<file path="src/rtl/alu_exec.sv">
// Multi-cycle ALU: single-cycle add/and/xor, radix-4 shift-add multiply taking OP_WIDTH/2 busy cycles.
// Synchronous active-low reset; ready drops while a multiply is in flight and requests are then ignored.
module alu_exec #(
  parameter int OP_WIDTH     = 8,
  parameter int RESULT_WIDTH = 2 * OP_WIDTH
) (
  input  logic                    clk,
  input  logic                    rst,
  input  logic                    valid,
  input  logic [2:0]              op,
  input  logic [OP_WIDTH-1:0]     a,
  input  logic [OP_WIDTH-1:0]     b,
  output logic                    ready,
  output logic                    done,
  output logic [RESULT_WIDTH-1:0] result
);

  localparam int STEPS = OP_WIDTH / 2;
  localparam int CW    = $clog2(STEPS) + 1;
  localparam logic [CW-1:0] LAST_STEP = CW'(STEPS - 1);

  localparam logic [2:0] OP_ADD = 3'b001;
  localparam logic [2:0] OP_AND = 3'b010;
  localparam logic [2:0] OP_XOR = 3'b011;
  localparam logic [2:0] OP_MUL = 3'b100;
  localparam logic [2:0] OP_RST = 3'b111;

  typedef enum logic {S_IDLE, S_MUL} state_t;

  state_t                  state_q, state_d;
  logic                    ready_q, ready_d;
  logic                    done_q, done_d;
  logic [RESULT_WIDTH-1:0] result_q, result_d;
  logic [RESULT_WIDTH-1:0] acc_q, acc_d;
  logic [RESULT_WIDTH-1:0] mcand_q, mcand_d;
  logic [OP_WIDTH-1:0]     mplier_q, mplier_d;
  logic [CW-1:0]           cnt_q, cnt_d;
  logic [RESULT_WIDTH-1:0] partial;

  // Two multiplier bits per step: partial is mcand * mplier[1:0].
  always_comb begin
    partial = '0;
    if (mplier_q[0]) partial = mcand_q;
    if (mplier_q[1]) partial = partial + (mcand_q << 1);
  end

  always_comb begin
    state_d  = state_q;
    ready_d  = ready_q;
    done_d   = 1'b0;
    result_d = result_q;
    acc_d    = acc_q;
    mcand_d  = mcand_q;
    mplier_d = mplier_q;
    cnt_d    = cnt_q;
    case (state_q)
      S_IDLE: begin
        if (valid && ready_q) begin
          case (op)
            OP_ADD: begin
              result_d = RESULT_WIDTH'(a) + RESULT_WIDTH'(b);
              done_d   = 1'b1;
            end
            OP_AND: begin
              result_d = RESULT_WIDTH'(a & b);
              done_d   = 1'b1;
            end
            OP_XOR: begin
              result_d = RESULT_WIDTH'(a ^ b);
              done_d   = 1'b1;
            end
            OP_MUL: begin
              mcand_d  = RESULT_WIDTH'(a);
              mplier_d = b;
              acc_d    = '0;
              cnt_d    = '0;
              state_d  = S_MUL;
              ready_d  = 1'b0;
            end
            OP_RST:  result_d = '0;
            default: ;
          endcase
        end
      end
      S_MUL: begin
        acc_d    = acc_q + partial;
        mcand_d  = mcand_q << 2;
        mplier_d = mplier_q >> 2;
        cnt_d    = cnt_q + CW'(1);
        // Result is only written once the full product is known.
        if (cnt_q == LAST_STEP) begin
          result_d = acc_q + partial;
          done_d   = 1'b1;
          state_d  = S_IDLE;
          ready_d  = 1'b1;
          cnt_d    = '0;
        end
      end
      default: begin
        state_d = S_IDLE;
        ready_d = 1'b1;
      end
    endcase
  end

  always_ff @(posedge clk) begin
    if (!rst) begin
      state_q  <= S_IDLE;
      ready_q  <= 1'b1;
      done_q   <= 1'b0;
      result_q <= '0;
      acc_q    <= '0;
      mcand_q  <= '0;
      mplier_q <= '0;
      cnt_q    <= '0;
    end else begin
      state_q  <= state_d;
      ready_q  <= ready_d;
      done_q   <= done_d;
      result_q <= result_d;
      acc_q    <= acc_d;
      mcand_q  <= mcand_d;
      mplier_q <= mplier_d;
      cnt_q    <= cnt_d;
    end
  end

  assign ready  = ready_q;
  assign done   = done_q;
  assign result = result_q;

endmodule

</file>
<file path="config.mk">
export PLATFORM = ihp-sg13g2
export DESIGN_NAME = alu_exec
export DESIGN_NICKNAME = d
export VERILOG_FILES = /design/src/rtl/alu_exec.sv
export SDC_FILE = /design/constraint.sdc
export NUM_CORES = 1
export LEC_CHECK = 0
export BUFFER_PORTS_ARGS = -buffer_cell sg13g2_buf_2
export CAP_MARGIN = 20
export CORE_MARGIN = 22
export CORE_UTILIZATION = 40
export CTS_BUF_LIST = sg13g2_buf_4
export DETAILED_ROUTE_END_ITERATION = 10
export PLACE_DENSITY = 0.55
export SYNTH_ARGS = -nofsm -noshare
export SYNTH_HDL_FRONTEND = slang
export SYNTH_SLANG_ARGS = --single-unit
</file>
<file path="constraint.sdc">
create_clock -name clk -period 2.3 [get_ports clk]
set_input_delay 0.69 -clock clk [delete_from_list [all_inputs] [get_ports clk]]
set_output_delay 0.69 -clock clk [all_outputs]
set_load 0.05 [all_outputs]
</file>
== After elaboration in Yosys (flattened, before gate mapping) ==
Cells that the tools add are included.
Cells by class
  multiplexer cells: 31
  reductions and logical operators: 5
  $add $sub $neg: 4
  bitwise gates (word level): 3
  equality and inequality tests: 10
Operators with widths (count)
  16-bit 2-to-1 mux: 8
  16-bit case mux with 2 select lines: 3
  16-bit case mux with 4 select lines: 1
  16-bit adder: 2
  8-bit 2-to-1 mux: 2
  8-bit case mux with 2 select lines: 1
  8-bit by 8-bit adder with 9-bit output: 1
  3-bit by 2-bit == test with 1-bit output (second input constant): 3
  1-bit 2-to-1 mux: 9
  3-bit 2-to-1 mux: 3
  8-bit bitwise AND: 1
  8-bit XOR: 1
  3-bit == test (second input constant): 2
  1-bit case mux with 2 select lines: 3
  3-bit case mux with 2 select lines: 1
  3-bit AND reduction: 2
  5-bit by 1-bit != test with 1-bit output (second input constant): 1
  2-bit by 1-bit != test with 1-bit output (second input constant): 2
  3-bit by 1-bit adder with 3-bit output (second input constant): 1
  3-bit by 1-bit == test with 1-bit output (second input constant): 1
  3-bit OR reduction: 1
  2-bit != test (second input constant): 1
  2-bit AND reduction: 1
  1-bit logical AND: 1
  1-bit NOT: 1
Word-level totals
  output and inout bits: 18
  register bits after elaboration: 62
  input port bits: 22
  word-level logic and storage cells: 61

== Longest topological paths before layout ==
Gate-level depths: netlist of run 1.
  word-level depth: 6
  gate-level depth with buffers: 19

== Worst setup path after synthesis of run 1 ==
Ideal clock, no wire load.
  kind: input to register
  from: input port b[1]
  to: register result_q[7], in the netlist result[7]
  arrival: 2235 ps
  cell stages on the path: 15
  path slack: -55 ps
  setup time: 120 ps
  buffers on the path: 1
  data required time: 2180 ps
  cells stage by stage: buf_1 -> a21o_1 -> a221oi_1 -> o21ai_1 -> a21o_1 -> o21ai_1 -> nand3_1 -> a21o_1 -> a21oi_1 -> nor2_1 -> o21ai_1 -> a221oi_1 -> o21ai_1 -> nand2_1 -> nand2_1
Between the ends
  cells in the longest elaborated chain, start to end: 4
RTL lines
  start: declaration: RTL line 12  | input logic [OP_WIDTH-1:0] b,
  8-bit by 8-bit adder with 9-bit output: RTL line 61  | result_d = RESULT_WIDTH'(a) + RESULT_WIDTH'(b);
  16-bit case mux with 4 select lines: RTL line 59  | case (op)
  16-bit 2-to-1 mux: RTL line 58  | if (valid && ready_q) begin
  16-bit case mux with 2 select lines: RTL line 56  | case (state_q)
  end signal: assignment: RTL line 120  | result_q <= result_d;
  end: declaration: RTL line 33  | logic [RESULT_WIDTH-1:0] result_q, result_d;
Every way passes these cells. The select of a mux whose other input is x is not followed.
A chain may end at the register's enable or synchronous reset.

== Worst setup path after layout of run 1 ==
  from: register mcand_q[1]
  to: register result_q[13], in the netlist result[13]
Between the ends
  cells in the longest elaborated chain, start to end: 6
RTL lines
  start: declaration: RTL line 35  | logic [RESULT_WIDTH-1:0] mcand_q, mcand_d;
  start signal: assignment: RTL line 122  | mcand_q <= mcand_d;
  16-bit 2-to-1 mux: RTL line 43  | if (mplier_q[0]) partial = mcand_q;
  16-bit adder: RTL line 44  | if (mplier_q[1]) partial = partial + (mcand_q << 1);
  16-bit 2-to-1 mux (*): RTL line 44
  16-bit adder (*): RTL line 92  | result_d = acc_q + partial;
  16-bit 2-to-1 mux (*): RTL line 91  | if (cnt_q == LAST_STEP) begin
  16-bit case mux with 2 select lines (*): RTL line 56
Mark *: on every way between the ends. The rest lies on a longest branch, timed or not. The select of a mux whose other input is x is not followed.

==> summary.md, run 1 <==
| Metric | Value |
|---|---|
| Critical path's slowest cell | `dfrbpq_2` |
| Hold_ws | `0.278 ns` |
| Top post-synthesis cells by area | `dfrbpq_1 (30%), a21oi_1 (8.7%), nand2_1 (7.8%)` |
| Global-route wire length before repair | `37,900 microns` |
| Synth area leader | `dfrbpq_1` |
| Flop2flop setup slack | `-0.19 ns` |
| Rows | `41` |
| Fraction of layout cells with a size suffix above 1 | `11.3%` |
| Final hold violations | `0` |
| Antenna Violating Nets Remaining | `0` |
| Largest net degree at the start of global routing | `17` |
| Total wire length | `23,800 microns` |
| Tap cells | `0` |
| CTS Buf Count | `17` |
| Routed wl Metal3 | `10,800 microns` |
| Unrepaired setup endpoints after global routing | `yes` |
| CP endpoint kind | `flop` |
| Count of cell types in the netlist | `35` |
| Metal4 WL | `889 microns` |
| Total GRT Usage | `7.74%` |
| Final Wtd Congestion | `0.508` |
| VDD IR-drop max | `0.00346 V` |
| Top_reg_cell synth | `dfrbpq_1` |
| Final cell count without fillers | `1,068` |
| Req. time, crit path | `2.48 ns` |
| Number of I/O port buffers | `39` |
| Tot Pwr | `0.00232 W` |
| Outcome | `finished, violations left` |
| Worst path cell trace | `buf_8 -> a21o_1 -> a22oi_1 -> o21ai_1 -> buf_2 -> a21oi_1 -> a221oi_1 -> a21o_1 -> nand3_1 -> nand3_1 -> buf_1 -> or3_1 -> and3_2 -> a21oi_1 -> nor4_2 -> o21ai_1 -> nand2_1` |
| Max Slew Vio Count | `0` |
| Max FO, Critical Path | `7` |
| Synth Register Bits | `62` |
| Clock buffer depth | `2` |
| Clock Latency Late Sink | `0.30 ns` |
| Maxcap violations | `0` |
| Multi-input logic area | `6090 sq um` |
| Io pins | `40` |
| Fmax | `402 MHz` |
| H-tree depth | `4` |
| Mapped Cells | `801` |
| Final period util | `108%` |
| CP startpoint kind | `flop` |
| GR Overflow Total | `0` |
| Register area share after synthesis | `30.4%` |
| Wl on Metal2 | `12,000 microns` |
| Register area | `3050 sq um` |
| Clock sinks | `62` |
| Height of the die | `202 microns` |
| Buffers & Inverters on Critical Path | `3` |
| Violated checks | `max-fanout violations, negative setup slack` |
| DRC violations left | `0` |
| Initial Utilization | `40.9%` |
| DP Worst Slack | `-0.296 ns` |
| Yosys top cell area share | `30.4%` |
| Clock slew at reported path FFs | `0.05 ns` |
| CP max stage delay | `0.23 ns` |
| Max-fanout violation count | `1` |
| # fillers | `1,538` |
| Crit path DAT | `2.67 ns` |
| Placeable Area | `24,400 sq um` |
| Pwr Density | `189 nW/um^2` |
| Synth warn | `1` |
| DP Cell Count | `1,016` |
| Slew @ Worst Pin | `0.347 ns` |
| CTS tree | `built` |
| Setup violators final | `13` |
| WL per Instance | `22.2 microns` |
| Routed via count | `6,322` |
| Crit path kind | `reg -> reg` |
| Die width | `202 microns` |
| Vias in the first global route | `6,299` |
| Synth Area per Inst | `12.5 sq um` |
| Nets | `1,090` |
| Avg Vias per Cell | `5.92` |
| Die area | `40,800 sq um` |
| Synthesized area | `9980 sq um` |
| Initial antenna violation count | `0` |
| Worst Skew | `0.00948 ns` |
| Setup ws final | `-0.186 ns` |
| 1st-pass router iterations | `5` |
| Fin util | `50.2%` |
| Minimum clock period | `2.49 ns` |
| Slew margin rel. | `86.2%` |
| Hold Path Class | `reg -> reg` |
| Hold_buf cts | `0` |
| Leak | `795 nW` |
| DP HPWL | `18,500 microns` |
| Layout overhead on the synthesized area | `22.6%` |
| Detailed Route Iter0 Violations | `311` |
| Clk root buf | `buf_4` |
| Cell family with most CP delay | `compound AO/OA/AOI/OAI gates` |
| Antenna diodes | `0` |
routing by layer:
metal | track usage, % | share of wire, %
Metal5 | 0 | 0.072
Metal4 | 0.0537 | 3.7
Metal3 | 12.8 | 46
Metal2 | 18.8 | 51
cell families after synthesis:
| logic type | count (synthesis) | share of synthesized area [%] |
|---|---|---|
| AND/OR/NAND/NOR | 357 | 30.6 |
| AO/OA/AOI/OAI | 223 | 22.6 |
| buffers and inverters | 113 | 9.56 |
| flip-flops | 62 | 30.4 |
| XOR/XNOR | 39 | 5.67 |
| multiplexers | 6 | 1.09 |
| other | 1 | 0.0727 |
power by group:
part | total (W) | internal, W | switching, W
logic | 0.000265 | 0.0000949 | 0.000170
clock network | 0.000561 | 0.000271 | 0.000290
registers | 0.00149 | 0.00148 | 0.00000956
total | 0.00232 | 0.00185 | 0.000469
registers in the layout, indices dropped and copies added, names as in the netlist:
register  count
mplier_q      8
ready         1
state_q       1
acc_q        16
cnt_q         3
result       16
done          1
mcand_q      16
metrics by stage:
| step | area, sq um | TNS [ns] |
|---|---|---|
| 2_1_floorplan | 10400 | -0.0682 |
| 3_3_place_gp | 11500 | -2.12 |
| 3_5_place_dp | 11500 | -3.02 |
| 4_1_cts | 12000 | -1.23 |
| 5_1_grt | 12200 | -4.17 |
| 6_report | 12200 | -1.60 |
placed cells by master (no fill, tap or decap), drive strengths merged:
| cell type | count |
|---|---|
| nand4 | 17 |
| dfrbpq | 62 |
| or3 | 4 |
| a21oi | 96 |
| nand3b | 6 |
| nand2 | 109 |
| nand2b | 7 |
| nor2b | 10 |
| a221oi | 20 |
| a22oi | 27 |
| and4 | 4 |
| nor4 | 12 |
| nand3 | 42 |
| or2 | 5 |
| tiehi | 62 |
| o21ai | 61 |
| xnor2 | 25 |
| or4 | 3 |
| xor2 | 14 |
| and3 | 5 |
| buf | 279 |
| nor2 | 89 |
| mux2 | 6 |
| a21o | 19 |
| and2 | 20 |
| inv | 40 |
| nor3 | 24 |
tightest hold or removal path, cell delays in order, from the launching register on:
cell and delay, ns:
dfrbpq_1 0.18, nand3_1 0.04, nor2_1 0.03
final timing paths:
| kind | startpoint | endpoint | depth (start not counted) |
|---|---|---|---|
| worst max-delay path | mcand_q[1] | result[13] | 17 |
| worst min-delay path | cnt_q[2] | cnt_q[2] | 2 |
| worst max register to register | mcand_q[1] | result[13] | 17 |
| worst min register to register | cnt_q[2] | cnt_q[2] | 2 |
what timing repair did:
action	in CTS	in global routing
setup endpoints to repair	13	17
resized for setup	20	22
pin swaps	21	33
setup buffers	15	25
cell usage after synthesis (all sizes together), types with 7 or more instances:
cell type,n
a21o,19
a21oi,96
a221oi,20
a22oi,27
and2,20
buf,75
dfrbpq,62
inv,38
nand2,109
nand2b,7
nand3,42
nand4,17
nor2,89
nor2b,10
nor3,24
nor4,12
o21ai,61
xnor2,25
xor2,14
area by class of cell:
class	instances	area share [%]
inverter	38	1.69
timing repair buffer	262	17.9
clock buffer	17	2.02
sequential	62	24.9
clock inverter	2	0.0889
multi-input combinational	625	49.7
tie	62	3.68
Power figures use the tool's default switching activity.
==> run 2: changes to the inputs <==
==> constraint.sdc (replaced) <==
create_clock -name clk -period 2.1 [get_ports clk]
set_input_delay 0.63 -clock clk [delete_from_list [all_inputs] [get_ports clk]]
set_output_delay 0.63 -clock clk [all_outputs]
set_load 0.05 [all_outputs]
==> summary.md, run 2 (synthesis results as in run 1) <==
| Metric | Value |
|---|---|
| Worst Skew | `0.0101 ns` |
| Outcome | `finished, violations left` |
| DP Worst Slack | `-0.392 ns` |
| Routed via count | `6,403` |
| Clock buffer depth | `2` |
| DRC violations left | `0` |
| Initial antenna violation count | `0` |
| Global-route wire length before repair | `37,700 microns` |
| WL per Instance | `21.6 microns` |
| Die area | `40,800 sq um` |
| Die width | `202 microns` |
| CP endpoint kind | `flop` |
| Fin util | `51.8%` |
| Tap cells | `0` |
| Setup violators final | `16` |
| Hold Path Class | `reg -> reg` |
| Nets | `1,119` |
| Largest net degree at the start of global routing | `17` |
| Commonest non-fill, non-tap cell in the layout | `buf_1` |
| Clock slew at reported path FFs | `0.04 ns` |
| Routed wl Metal3 | `10,700 microns` |
| Number of I/O port buffers | `39` |
| Total GRT Usage | `7.72%` |
| Layout overhead on the synthesized area | `26.5%` |
| Minimum clock period | `2.48 ns` |
| Max Slew Vio Count | `0` |
| Final period util | `118%` |
| Crit path DAT | `2.65 ns` |
| Detailed Route Iter0 Violations | `378` |
| CTS tree | `built` |
| H-tree depth | `4` |
| 1st-pass router iterations | `4` |
| Final hold violations | `0` |
| Leak | `780 nW` |
| Rows | `41` |
| Hold_ws | `0.283 ns` |
| Vias in the first global route | `6,279` |
| Height of the die | `202 microns` |
| Clk root buf | `buf_4` |
| Antenna Violating Nets Remaining | `0` |
| Placeable Area | `24,400 sq um` |
| CP startpoint kind | `flop` |
| CTS Buf Count | `17` |
| Max-fanout violation count | `1` |
| VDD IR-drop max | `0.00601 V` |
| Crit path kind | `reg -> reg` |
| Total wire length | `23,900 microns` |
| Final Wtd Congestion | `0.518` |
| Slew @ Worst Pin | `0.300 ns` |
| Metal4 WL | `922 microns` |
| Wl on Metal2 | `12,300 microns` |
| Tot Pwr | `0.00258 W` |
| Maxcap violations | `0` |
| Clock sinks | `62` |
| Req. time, crit path | `2.27 ns` |
| Pwr Density | `204 nW/um^2` |
| DP HPWL | `18,500 microns` |
| Unrepaired setup endpoints after global routing | `yes` |
| Most frequent cells in the layout | `buf_1 (203), nand2_1 (102), a21oi_1 (88)` |
| Setup ws final | `-0.378 ns` |
| Initial Utilization | `40.9%` |
| Antenna diodes | `0` |
| Io pins | `40` |
| Fmax | `403 MHz` |
| Clock Latency Late Sink | `0.30 ns` |
| Avg Vias per Cell | `5.77` |
| GR Overflow Total | `0` |
| Max FO, Critical Path | `8` |
| Violated checks | `max-fanout violations, negative setup slack` |
| Fraction of layout cells with a size suffix above 1 | `13.2%` |
| Slew margin rel. | `88.0%` |
[run 2: cell count changes in the layout (fill, tap and decap cells not counted), sizes merged]
cell	change
inv	+12
buf	+29
[run 2: worst max-delay path, cell delays in order, from the launching register on]
cell and delay, ns:
dfrbpq_2 0.25, a21o_2 0.14, buf_4 0.11, a22oi_1 0.09
o21ai_1 0.13, buf_2 0.14, buf_2 0.10, a21oi_1 0.07
a221oi_1 0.14, a21o_1 0.18, nand3_1 0.19, nand3_1 0.12
buf_1 0.09, or3_1 0.07, and3_2 0.16, buf_2 0.09
xnor2_1 0.11, nand3_1 0.10, a21oi_1 0.08
[run 2: layer usage]
metal / track usage (%) / share of wire (%)
Metal2: 19.1 / 51
Metal3: 12.5 / 45
Metal4: 0.0215 / 3.9
Metal5: 0 / 0
[run 2: final cells by class]
class,count,area [sq um]
Tie cell,62,450
Clock buffer,17,247
Inverter,38,207
Fill cell,1502,11800
Timing Repair Buffer,291,2480
Clock inverter,14,76.2
Sequential cell,62,3050
Multi-Input combinational cell,625,6120
[run 2: stage by stage]
| stage | TNS, ns | cells | cell area [sq um] |
|---|---|---|---|
| final | -4.54 | 1109 | 12600 |
| after detailed placement | -5.12 | 1042 | 11700 |
| after global routing | -7.63 | 1109 | 12600 |
| after global placement | -4.07 | 1042 | 11700 |
| after floorplan | -1.16 | 862 | 10500 |
| after CTS | -3.53 | 1083 | 12300 |
[run 2: timing repair]
| action | 4_1_cts | 5_1_grt |
|---|---|---|
| hold buffers | 0 | 0 |
| setup endpoints to repair | 16 | 18 |
| pin swaps | 23 | 27 |
| setup buffers | 11 | 30 |
| gates resized for setup | 25 | 28 |
[run 2: path summary, 6_finish.rpt]
path | endpoint | cells after the start | slack (ns) | start
max reg2reg | result[12] | 18 | -0.38 | mcand_q[1]
max | result[12] | 18 | -0.38 | mcand_q[1]
min reg2reg | cnt_q[2] | 2 | 0.28 | cnt_q[2]
min | cnt_q[2] | 2 | 0.28 | cnt_q[2]
[run 2: power by group]
group | internal, W | total (W) | switching [W]
Combinational | 0.000111 | 0.000297 | 0.000186
Sequential | 0.00162 | 0.00163 | 0.0000121
Clock | 0.000314 | 0.000653 | 0.000338
